$ cat config.mk
export PLATFORM = ihp-sg13g2
export DESIGN_NAME = multicycle_controller
export DESIGN_NICKNAME = d
export VERILOG_FILES = /design/src/rtl/multicycle_controller.sv
export SDC_FILE = /design/constraint.sdc
export NUM_CORES = 1
export LEC_CHECK = 0
export BUFFER_PORTS_ARGS = -buffer_cell sg13g2_buf_2
export CELL_PAD_IN_SITES_DETAIL_PLACEMENT = 1
export CELL_PAD_IN_SITES_GLOBAL_PLACEMENT = 1
export CORE_UTILIZATION = 40
export CTS_BUF_LIST = sg13g2_buf_16
export DETAILED_ROUTE_END_ITERATION = 6
export GPL_ROUTABILITY_DRIVEN = 0
export PLACE_DENSITY_LB_ADDON = 0.1
export SYNTH_ARGS = -nofsm -noshare
export SYNTH_HDL_FRONTEND = slang
export SYNTH_SLANG_ARGS = --single-unit
$ cat constraint.sdc
create_clock -name clk -period 4.6 [get_ports clk]
set_input_delay 0.92 -clock clk [delete_from_list [all_inputs] [get_ports clk]]
set_output_delay 0.92 -clock clk [all_outputs]
set_load 0.005 [all_outputs]
$ cat src/rtl/multicycle_controller.sv
// multicycle_controller: RISC-V multicycle control FSM with shared-memory handshake,
// sticky illegal-opcode trap and retired-instruction counter.
module multicycle_controller #(
    parameter int CNT_W = 32
) (
    input  logic             clk,
    input  logic             reset,
    input  logic [6:0]       op,
    input  logic [2:0]       funct3,
    input  logic             funct7b5,
    input  logic             Zero,
    input  logic             MemReady,
    output logic             PCWrite,
    output logic             AdrSrc,
    output logic             IRWrite,
    output logic             MemWrite,
    output logic             RegWrite,
    output logic [1:0]       ResultSrc,
    output logic [1:0]       ALUSrcA,
    output logic [1:0]       ALUSrcB,
    output logic [1:0]       ImmSrc,
    output logic [2:0]       ALUControl,
    output logic             Illegal,
    output logic [CNT_W-1:0] InstRet
);
    typedef enum logic [3:0] {
        FETCH, DECODE, MEMADR, MEMREAD, MEMWB, MEMWRITE,
        EXECR, ALUWB, EXECI, JAL, BEQ, TRAP
    } state_t;

    state_t           state_q, state_d;
    logic             illegal_q, illegal_d;
    logic [CNT_W-1:0] instret_q, instret_d;
    logic [1:0]       alu_op;
    logic             pc_update, branch, ir_write, mem_write, reg_write;

    always_comb begin
        state_d = state_q;
        case (state_q)
            FETCH:    state_d = MemReady ? DECODE : FETCH;
            DECODE:   state_d = (op == 7'b0000011 || op == 7'b0100011) ? MEMADR :
                                (op == 7'b0110011) ? EXECR :
                                (op == 7'b0010011) ? EXECI :
                                (op == 7'b1101111) ? JAL :
                                (op == 7'b1100011) ? BEQ : TRAP;
            MEMADR:   state_d = (op == 7'b0000011) ? MEMREAD : MEMWRITE;
            MEMREAD:  state_d = MemReady ? MEMWB : MEMREAD;
            MEMWRITE: state_d = MemReady ? FETCH : MEMWRITE;
            EXECR, EXECI, JAL: state_d = ALUWB;
            MEMWB, ALUWB, BEQ: state_d = FETCH;
            TRAP:     state_d = TRAP;
            default:  state_d = FETCH;
        endcase
        illegal_d = illegal_q | (state_d == TRAP);
        // A retirement is any return to FETCH from a working state.
        instret_d = (state_d == FETCH && state_q != FETCH && state_q != TRAP)
                    ? instret_q + CNT_W'(1) : instret_q;
    end

    always_ff @(posedge clk) begin
        if (!reset) begin
            state_q   <= FETCH;
            illegal_q <= 1'b0;
            instret_q <= '0;
        end else begin
            state_q   <= state_d;
            illegal_q <= illegal_d;
            instret_q <= instret_d;
        end
    end

    always_comb begin
        AdrSrc    = 1'b0;
        ResultSrc = 2'b00;
        ALUSrcA   = 2'b00;
        ALUSrcB   = 2'b00;
        alu_op    = 2'b00;
        pc_update = 1'b0;
        branch    = 1'b0;
        ir_write  = 1'b0;
        mem_write = 1'b0;
        reg_write = 1'b0;
        case (state_q)
            FETCH: begin
                ALUSrcB   = 2'b10;
                ResultSrc = 2'b10;
                ir_write  = MemReady;
                pc_update = MemReady;
            end
            DECODE: begin
                ALUSrcA = 2'b01;
                ALUSrcB = 2'b01;
            end
            MEMADR: begin
                ALUSrcA = 2'b10;
                ALUSrcB = 2'b01;
            end
            MEMREAD:  AdrSrc = 1'b1;
            MEMWB: begin
                ResultSrc = 2'b01;
                reg_write = 1'b1;
            end
            MEMWRITE: begin
                AdrSrc    = 1'b1;
                mem_write = 1'b1;
            end
            EXECR: begin
                ALUSrcA = 2'b10;
                alu_op  = 2'b10;
            end
            EXECI: begin
                ALUSrcA = 2'b10;
                ALUSrcB = 2'b01;
                alu_op  = 2'b10;
            end
            ALUWB:    reg_write = 1'b1;
            JAL: begin
                ALUSrcA   = 2'b01;
                ALUSrcB   = 2'b10;
                pc_update = 1'b1;
            end
            BEQ: begin
                ALUSrcA = 2'b10;
                alu_op  = 2'b01;
                branch  = 1'b1;
            end
            default: ;
        endcase
    end

    // Write enables are gated by reset so nothing commits while it is held low.
    assign PCWrite  = reset & (pc_update | (branch & Zero));
    assign IRWrite  = reset & ir_write;
    assign MemWrite = reset & mem_write;
    assign RegWrite = reset & reg_write;

    assign ImmSrc = (op == 7'b0100011) ? 2'b01 :
                    (op == 7'b1100011) ? 2'b10 :
                    (op == 7'b1101111) ? 2'b11 : 2'b00;

    assign ALUControl = (alu_op == 2'b00) ? 3'b000 :
                        (alu_op == 2'b01) ? 3'b001 :
                        (funct3 == 3'b000) ? {2'b00, op[5] & funct7b5} :
                        (funct3 == 3'b010) ? 3'b101 :
                        (funct3 == 3'b110) ? 3'b011 :
                        (funct3 == 3'b111) ? 3'b010 : 3'b000;

    assign Illegal = illegal_q;
    assign InstRet = instret_q;
endmodule

==> metrics, run 1 <==
PD cells 204 nW/um^2; first-pass GRT wire length 16000 um; final hold slack 0.326 ns; Initial Utilization 41.7%; combinational power share 24.7%; crit-path cells buf_2 > or2_2 > nor4_1 > nor3_1 > nor4_2 > nand4_1 > buf_1 > buf_1 > or3_1 > a21oi_1; routed len/inst 22.9 um; CTS sink cnt 37; root buf cell buf_16; RSZ-0062 raised after global routing no; post-synthesis sequential area ratio 40.5%; Avg Vias per Cell 5.70; Critical-path top delay cell nand4_1; commonest non-fill, non-tap cells in the layout 63 x buf_2, 37 x dfrbpq_1, 37 x tiehi; die width 141 um; leak pwr 302 nW; # placed instances 409; initial antenna violation count 0; Non-Filler Instances 421; Yosys top cell area share 40.5%; HP Class reg2reg; clock-pin slew on the worst setup and hold paths 0.02 ns; Int Pwr 0.000858 W; Max stage delay on crit path 0.36 ns; Clock power frac 34.2%; final setup violation count 0; Vias 2400; area of the die 19800 sq um; Hold Vio Cnt, Final 0; worst setup path class in2reg; #FFs+latches synth 37; I/O pins 64; switch share 26.0%; Post-DP HPWL 7690 um; yosys warns 1; Final Cycle Share 55.8%; Rows 27; Overflow after GRT 0; hold-fix buffers at CTS 0; DRT iter0 DRCs 141; CTS Buf Count 9; hold path depth 2; Net Switching 0.000301 W; Final ANT Viol Nets 0; Pre-antenna DRT Iters 4; CP Capture Type flop; relative slew slack 83.2%; Min-Delay Endpoint Illegal; Worst-Skew Late Latency 0.16 ns; max_cap viols 0; final setup TNS 0 ns; # DRC 0; critical path startpoint op[3]; Post-Syn Instances 308; area delta synth->final 26.7%; Total GRT Usage 7.02%; antenna fix cells 0; largest net degree at the start of global routing 9; Synth area leaders dfrbpq_1 40%, a21oi_1 5.9%, nor2_1 5.5%; Seq pwr share 41.1%; Worst Setup Start Kind input pin; H-tree depth 3; CTS tree done; maximum vdd drop 2.97 mV; Filler cells 778; HP Start Illegal; clk_skew 0.00683 ns; fin crit period 2.57 ns; worst-case clock buffer depth 2; commonest non-fill, non-tap cell in the layout buf_2; Post-CTS Setup Inserts 0; share of cells above drive strength 1 19.0%; reg-to-reg slack, setup 2.41 ns; critical path fanouts, max 8; status complete, no violations; Worst EP arrival 2.60 ns; Die Span Y 141 um; post_cts resized 0; Core ar. 10700 sq um; Slew Limit Fails 0; CP required 4.63 ns; Mapped Area 4480 sq um; Worst Reg-to-Reg Cells 10; FF-to-FF End InstRet[16]; post-synth cell types 33; Worst Tran Pin Value 0.420 ns; Most used DFF post-synth dfrbpq_1; vias in the first global route 2614; n_taps 0; Post-Route WL 9650 um; max-fanout violation count 0; CP dominant cell by count buf_1; highest clock rate 389 MHz; worst reg2reg startpoint state_q[1]; syn_area_per_cell 14.5 sq um; port bufs 63; largest area contributor in the netlist dfrbpq_1; fin nets 435
## logic make-up after synthesis
group                     Yosys count  synth area share [%]
and+or+nand+nor                   160                  34.3
muxes                               6                  2.43
other                               1                 0.162
buffers and inverters              33                  6.40
DFF                                37                  40.5
AOI/OAI and AO/OA                  60                  12.6
xor gates and xnor gates           11                  3.57
## metal layers
metal	vias to the layer above	track usage (%)	routed length, um
Metal2	1066	18.4	5410
Metal3	28	10.6	4140
Metal4	0	0	105
Metal1	1306	-	-
Metal5	-	0	0
## how the worst max path moves through the flow
stage	endpoint	cells after the start
after floorplan	InstRet[31]	8
after global placement	InstRet[18]	10
after detailed placement	InstRet[17]	10
after CTS	PCWrite	5
after global routing	InstRet[17]	10
final	InstRet[16]	10
## Yosys cell counts, types with 2 or more instances
library cell	number
a21oi_1	29
nor3_2	2
nand2_1	15
nand2_2	2
o21ai_1	25
nand4_1	15
or2_1	2
or2_2	2
and2_1	16
nor2b_1	9
mux2_1	6
nor2_1	34
nand3_1	12
buf_8	2
a22oi_1	3
nand2b_1	3
nor3_1	12
buf_2	4
and3_1	4
a221oi_1	3
buf_4	5
or3_1	18
xnor2_1	5
inv_1	16
dfrbpq_1	37
buf_1	6
xor2_1	6
nor4_1	10
## cell type report
class / count / area, sq um / area share, %
multi-input cells: 237 / 2370 / 41.8
flip-flops and latches: 37 / 1810 / 31.9
repair buffers: 82 / 709 / 12.5
inverters: 16 / 87.1 / 1.54
tie cells: 37 / 269 / 4.73
clock inverters: 3 / 16.3 / 0.288
clock buffers: 9 / 408 / 7.20
## power by group through the flow
| stage | clock network (W) | registers, W | logic, W |
|---|---|---|---|
| final | 0.000397 | 0.000476 | 0.000287 |
| after global routing | 0.000420 | 0.000478 | 0.000323 |
| after CTS | 0.000405 | 0.000477 | 0.000288 |
| after detailed placement | 0 | 0.000480 | 0.000286 |
| after global placement | 0 | 0.000480 | 0.000280 |
| after floorplan | 0 | 0.000472 | 0.000209 |
## worst max-delay path, delay by kind of cell
family | cells | cell delay (ns)
buffers and inverters | 3 | 0.42
AO/OA/AOI/OAI | 1 | 0.07
AND/OR/NAND/NOR | 6 | 1.20
## state kept, by name (all words and copies together), names as in the netlist
register and count:
InstRet 32, state_q 4, Illegal 1
## through the flow
step / setup WS [ns] / util (%) / total power (W) / area (sq um)
floorplan: 2.35 / - / 0.000681 / 4740
global placement: 2.01 / 48.9 / 0.000760 / 5250
detailed placement: 1.90 / 48.9 / 0.000766 / 5250
CTS: 2.06 / 52.9 / 0.00117 / 5670
global route: 1.87 / 52.9 / 0.00122 / 5670
finish: 2.03 / 52.9 / 0.00116 / 5670
No activity file was read; power rests on OpenSTA's default activity.
==> inputs of run 2 (changes only) <==
- ABC_AREA: unset -> 1
- CORE_UTILIZATION: 40 -> 36
- clock period: 4.6 -> 2.3 ns (I/O delays scaled with it)
==> run 2 against run 1 <==
  * The run now ends with setup timing unresolved
  * Clock skew fell by 0.0044 ns
  * Sequential share of layout area fell by 1.7 points
  * Setup slack got worse by 2.4 ns
  * Area after synthesis fell by 12%
  * Die area fell by 1.4%
  * Highest routed layer unchanged
  * Sequential cell count did not move
  * Largest cell class unchanged
==> metrics, run 2 <==
CTS Buf Count 9 (unchanged); Most used DFF post-synth dfrbpq_1; critical path fanouts, max 2 (-6); Post-Syn Instances 301 (-2.3%); Worst Tran Pin Value 0.250 ns (-0.170 ns); HP Class reg2reg; Avg Vias per Cell 5.20 (-8.8%); Synth area leaders dfrbpq_1 46%, nor2_1 11%, nor3_1 8.0%; port bufs 63 (unchanged); maximum vdd drop 2.52 mV (-15%); RSZ-0062 raised after global routing yes; Vias 2553 (+6.4%); worst setup path class in2out; Layout Utilization 56.3% (+3.4 points); Final ANT Viol Nets 0 (unchanged); relative slew slack 90.0% (+6.8 points); Pre-antenna DRT Iters 4 (unchanged); root buf cell buf_16; vias in the first global route 2594 (-0.77%); first-pass GRT wire length 16300 um (+2.1%); CP required 1.84 ns (-2.79 ns); routed len/inst 22.9 um (-0.31%); Post-DP HPWL 7690 um (about the same); area of the multi-input gates 1900 sq um (-20%); yosys warns 1 (unchanged); share of cells above drive strength 1 23.8% (+4.8 points); max_cap viols 0 (unchanged); highest clock rate 379 MHz; fin crit period 2.64 ns; Filler cells 813 (+4.5%); # DRC 0 (unchanged); area delta synth->final 51.2%; FF-to-FF End InstRet[29]; Critical-path top delay cell buf_2; clk_skew 0.00238 ns (-0.00445 ns); Core ar. 10600 sq um (-0.91%); Mapped Area 3960 sq um (-12%); failing checks setup timing; post-synthesis sequential area ratio 45.8% (+5.3 points); hold path depth 2 (unchanged); CP Capture Type primary output; worst-case clock buffer depth 2 (unchanged); hold-fix buffers at CTS 0 (unchanged); Worst EP arrival 2.18 ns (-0.42 ns); Non-Filler Instances 491 (+17%); n_taps 0 (unchanged); post-synth cell types 23 (-30%); Yosys top cell area share 45.8% (+5.3 points); Post-Route WL 11200 um (+16%); largest net degree at the start of global routing 9 (unchanged); area of the die 19600 sq um (-1.4%); Worst Reg-to-Reg Cells 16 (+6); status finished with violations; Slew Limit Fails 0 (unchanged); max-fanout violation count 0 (unchanged); # placed instances 438 (+7.1%); fin nets 505 (+16%); HP Start InstRet[30]; worst setup margin -0.340 ns (-2.37 ns); number of flip-flops in the largest register 32 (unchanged); DRT iter0 DRCs 188 (+33%); PD cells 366 nW/um^2 (+79%); final setup violation count 13 (+13); CTS sink cnt 37 (unchanged); Total GRT Usage 7.33% (+0.31 points); critical path startpoint op[0]; initial antenna violation count 0 (unchanged); die width 140 um (-0.68%); commonest non-fill, non-tap cell in the layout buf_1; Die Span Y 140 um (-0.68%); Initial Utilization 37.2% (-4.5 points); CTS tree done; worst reg2reg startpoint state_q[2]; register area 1810 sq um (unchanged); most frequent cell after synthesis nor2_1; Worst Setup Start Kind input pin; clock-pin slew on the worst setup and hold paths 0.02 ns (about the same); #FFs+latches synth 37 (unchanged); Worst-Skew Late Latency 0.16 ns (about the same); syn_area_per_cell 13.1 sq um (-9.6%); Max stage delay on crit path 0.09 ns (-0.27 ns); commonest non-fill, non-tap cells in the layout 76 x buf_1, 66 x buf_2, 54 x nor2_1; Rows 27 (unchanged); Hold Vio Cnt, Final 0 (unchanged); Overflow after GRT 0 (unchanged); Min-Delay Endpoint InstRet[30]; I/O pins 64 (unchanged); antenna fix cells 0 (unchanged); leak pwr 268 nW (-11%); H-tree depth 3 (unchanged); Final Cycle Share 115%; largest area contributor in the netlist dfrbpq_1; Synth top cells by count 62 x nor2_1, 50 x inv_1, 37 x dfrbpq_1; reg-to-reg slack, setup -0.21 ns (-2.62 ns); CP dominant cell by count buf_1
-- run 2: what timing repair did --
item / CTS / global route
pin swaps: 4 / 16
endpoints found under the setup margin: 6 / 16
gates cloned: 0 / 0
setup buffers: 23 / 30
gates resized for setup: 17 / 14
-- run 2: critical path: cells and delay by family --
family	cells	cell delay, ns
buf+inv	21	1.45
simple gates	4	0.28
-- run 2: kinds of logic after synthesis --
group	after synthesis	synth area share, %
DFF	37	45.8
AOI/OAI and AO/OA	14	3.21
buffers and inverters	56	7.98
and+or+nand+nor	193	42.8
other	1	0.183
-- run 2: worst max-delay path by stage --
stage / endpoint / slack (ns) / cells past startpoint
6_report: ImmSrc[1] / -0.34 / 25
5_1_grt: InstRet[29] / -0.51 / 18
4_1_cts: InstRet[29] / -0.09 / 18
3_5_place_dp: InstRet[27] / -0.33 / 17
3_3_place_gp: InstRet[29] / -0.20 / 17
2_1_floorplan: InstRet[29] / -0.07 / 17
-- run 2: power breakdown --
| group | switching (W) | total (W) | internal (W) |
|---|---|---|---|
| sequential | 0.0000203 | 0.000936 | 0.000915 |
| combinational | 0.000269 | 0.000451 | 0.000182 |
| clock | 0.000231 | 0.000803 | 0.000571 |
-- run 2: final cells by class --
| cell class | count | share of cell area [%] |
|---|---|---|
| Multi-Input combinational cell | 207 | 31.7 |
| Sequential cell | 37 | 30.3 |
| Timing Repair Buffer | 146 | 21.5 |
| Clock buffer | 9 | 6.82 |
| Inverter | 52 | 4.88 |
| Tie cell | 37 | 4.49 |
| Clock inverter | 3 | 0.273 |
-- run 2: per-layer routing --
| layer | GRT usage, % | part of all wire [%] | wire [um] |
|---|---|---|---|
| Metal2 | 20.9 | 62 | 7000 |
| Metal5 | 0 | 0 | 0 |
| Metal4 | 0 | 2.0 | 223 |
| Metal3 | 9.80 | 36 | 4000 |
-- run 2: stage by stage --
step	area, sq um	setup slack, ns	hold slack (ns)	setup TNS, ns	total power, W
floorplan	4220	-0.0672	0.282	-0.162	0.00114
global placement	5070	-0.199	0.296	-0.972	0.00131
detailed placement	5070	-0.327	0.303	-2.06	0.00133
CTS	5790	-0.0865	0.316	-0.295	0.00216
global route	5980	-0.512	0.350	-5.80	0.00228
finish	5980	-0.340	0.316	-3.10	0.00219
==> inputs of run 3 (changes only) <==
- ABC_AREA: 1 -> unset
- CORE_UTILIZATION: 36 -> 38
- GPL_ROUTABILITY_DRIVEN: 0 -> unset
==> run 3 against run 2 <==
  * The run now ends clean
  * Combinational power up 28%
  * Via count decreased by 4.2%
  * Final area fell by 4.6%
  * Largest power group unchanged
  * Power is 6.2% higher
  * Highest routed layer unchanged
==> metrics, run 3 (synthesis results as in run 1) <==
status complete, no violations; Post-DP HPWL 7890 um (+2.5%); Layout Utilization 50.0% (-6.3 points); Worst Reg-to-Reg Cells 9 (-7); cell family with the largest share of critical-path delay simple AND/OR/NAND/NOR gates; RePlAce Congestion 0.487; max-fanout violation count 0 (unchanged); Post-CTS Setup Inserts 0 (-100%); final setup violation count 0 (-13); register area 1810 sq um (unchanged); commonest non-fill, non-tap cells in the layout 63 x buf_2, 37 x dfrbpq_1, 37 x tiehi; Critical-path top delay cell nor3_1; port bufs 63 (unchanged); number of flip-flops in the largest register 32 (unchanged); CTS Buf Count 9 (unchanged); root buf cell buf_16; area of the die 20600 sq um (+5.4%); Post-Route WL 9900 um (-12%); CP required 2.34 ns (+0.50 ns); fin crit period 1.89 ns (-0.754 ns); Slew Limit Fails 0 (unchanged); PnR Total Power 0.00232 W (+6.2%); critical path fanouts, max 7 (+5); RSZ-0062 raised after global routing no; I/O pins 64 (unchanged); Worst-Skew Late Latency 0.16 ns (about the same); largest net degree at the start of global routing 9 (unchanged); final setup TNS 0 ns (+3.10 ns); Core ar. 11400 sq um (+7.5%); maximum vdd drop 1.62 mV (-36%); leak pwr 343 nW (+28%); Rows 28 (+3.7%); area delta synth->final 27.5%; Worst Tran Pin Value 0.280 ns (+0.0299 ns); n_taps 0 (unchanged); Worst EP arrival 1.92 ns (-0.26 ns); area of placed instances 5290 sq um (+4.3%); hold path depth 2 (unchanged); worst-case clock buffer depth 2 (unchanged); Initial Utilization 39.2% (+1.9 points); Worst Setup Start Kind flop; die width 144 um (+2.7%); area of the multi-input gates 2370 sq um (+25%); CTS sink cnt 37 (unchanged); CTS tree done; routed len/inst 23.2 um (+1.7%); post_cts resized 0 (-17); fin nets 440 (-13%); Filler cells 830 (+2.1%); hold-fix buffers at CTS 0 (unchanged); PD cells 407 nW/um^2 (+11%); Vias 2446 (-4.2%); CP Capture Type flop; antenna fix cells 0 (unchanged); worst path buffer plus inverter count 2 (-90%); Total GRT Usage 6.77% (-0.56 points); Max stage delay on crit path 0.27 ns (+0.18 ns); Final Cycle Share 82.0% (-33 points); clock-pin slew on the worst setup and hold paths 0.02 ns (about the same); share of cells above drive strength 1 18.8% (-5.0 points); highest clock rate 530 MHz (+40%); Avg Vias per Cell 5.74 (+10%); relative slew slack 88.9% (-1.2 points); # DRC 0 (unchanged); initial antenna violation count 0 (unchanged); Die Span Y 144 um (+2.7%); vias in the first global route 2617 (+0.89%); post-route cell area 5710 sq um (-4.6%); DRT iter0 DRCs 155 (-18%); worst setup path class reg2reg; H-tree depth 3 (unchanged); Hold Vio Cnt, Final 0 (unchanged); Pre-antenna DRT Iters 4 (unchanged); commonest non-fill, non-tap cell in the layout buf_2; max_cap viols 0 (unchanged); Final ANT Viol Nets 0 (unchanged); Overflow after GRT 0 (unchanged); Worst path depth 9 (-64%); CP dominant cell by count buf_1; clk_skew 0.00282 ns (+0.000444 ns); HP Class reg2reg; first-pass GRT wire length 16000 um (-1.8%); crit-path cells buf_1 > nor2b_1 > a22oi_1 > nand2_1 > nor3_1 > nand4_1 > buf_1 > nor4_1 > mux2_1
run 3: cell count changes in the layout (fill, tap and decap cells not counted), moves of 11 or more:
cell and delta:
a21oi_1 +20, nand2_1 -16, buf_1 -52, nor3_1 -19
o21ai_1 +20, nor3_2 -11, and2_1 +11, or3_1 +18
inv_1 -31, nor2_1 -20
run 3: report_power, final:
| group | internal (W) | total (W) | switching [W] |
|---|---|---|---|
| Clock | 0.000571 | 0.000790 | 0.000219 |
| Combinational | 0.000227 | 0.000579 | 0.000351 |
| Sequential | 0.000925 | 0.000955 | 0.0000300 |
run 3: path summary, 6_finish.rpt:
check / startpoint / endpoint / slack [ns]
setup reg to reg: state_q[2] / InstRet[31] / 0.41
hold reg to reg: InstRet[4] / InstRet[4] / 0.33
setup / recovery: state_q[2] / InstRet[31] / 0.41
hold / removal: InstRet[4] / InstRet[4] / 0.33
run 3: layer usage:
layer,GRT usage [%],wire length (um),vias up,part of all wire (%)
Metal5,0,0,-,0
Metal4,0,97,0,0.98
Metal3,10.3,4340,14,44
Metal2,17.6,5460,1118,55
Metal1,-,-,1314,-
run 3: area by class of cell:
| type | instances | area share [%] |
|---|---|---|
| Multi-Input combinational cell | 237 | 41.5 |
| Sequential cell | 37 | 31.7 |
| Timing Repair Buffer | 87 | 13.1 |
| Tie cell | 37 | 4.70 |
| Clock buffer | 9 | 7.15 |
| Clock inverter | 3 | 0.286 |
| Inverter | 16 | 1.53 |
run 3: worst reg2reg max path: stages, from the launching register on:
cell and delay (ns):
dfrbpq_1 0.23, buf_1 0.15, nor2b_1 0.12, a22oi_1 0.11, nand2_1 0.12, nor3_1 0.27, nand4_1 0.18, buf_1 0.17
nor4_1 0.21, mux2_1 0.20
run 3: metrics by stage:
| stage | std cells | setup slack, ns | hold slack [ns] |
|---|---|---|---|
| after floorplan | 344 | 0.514 | 0.307 |
| after global placement | 414 | 0.326 | 0.324 |
| after detailed placement | 414 | 0.243 | 0.326 |
| after CTS | 426 | 0.408 | 0.332 |
| after global routing | 426 | 0.203 | 0.352 |
| final | 426 | 0.414 | 0.327 |
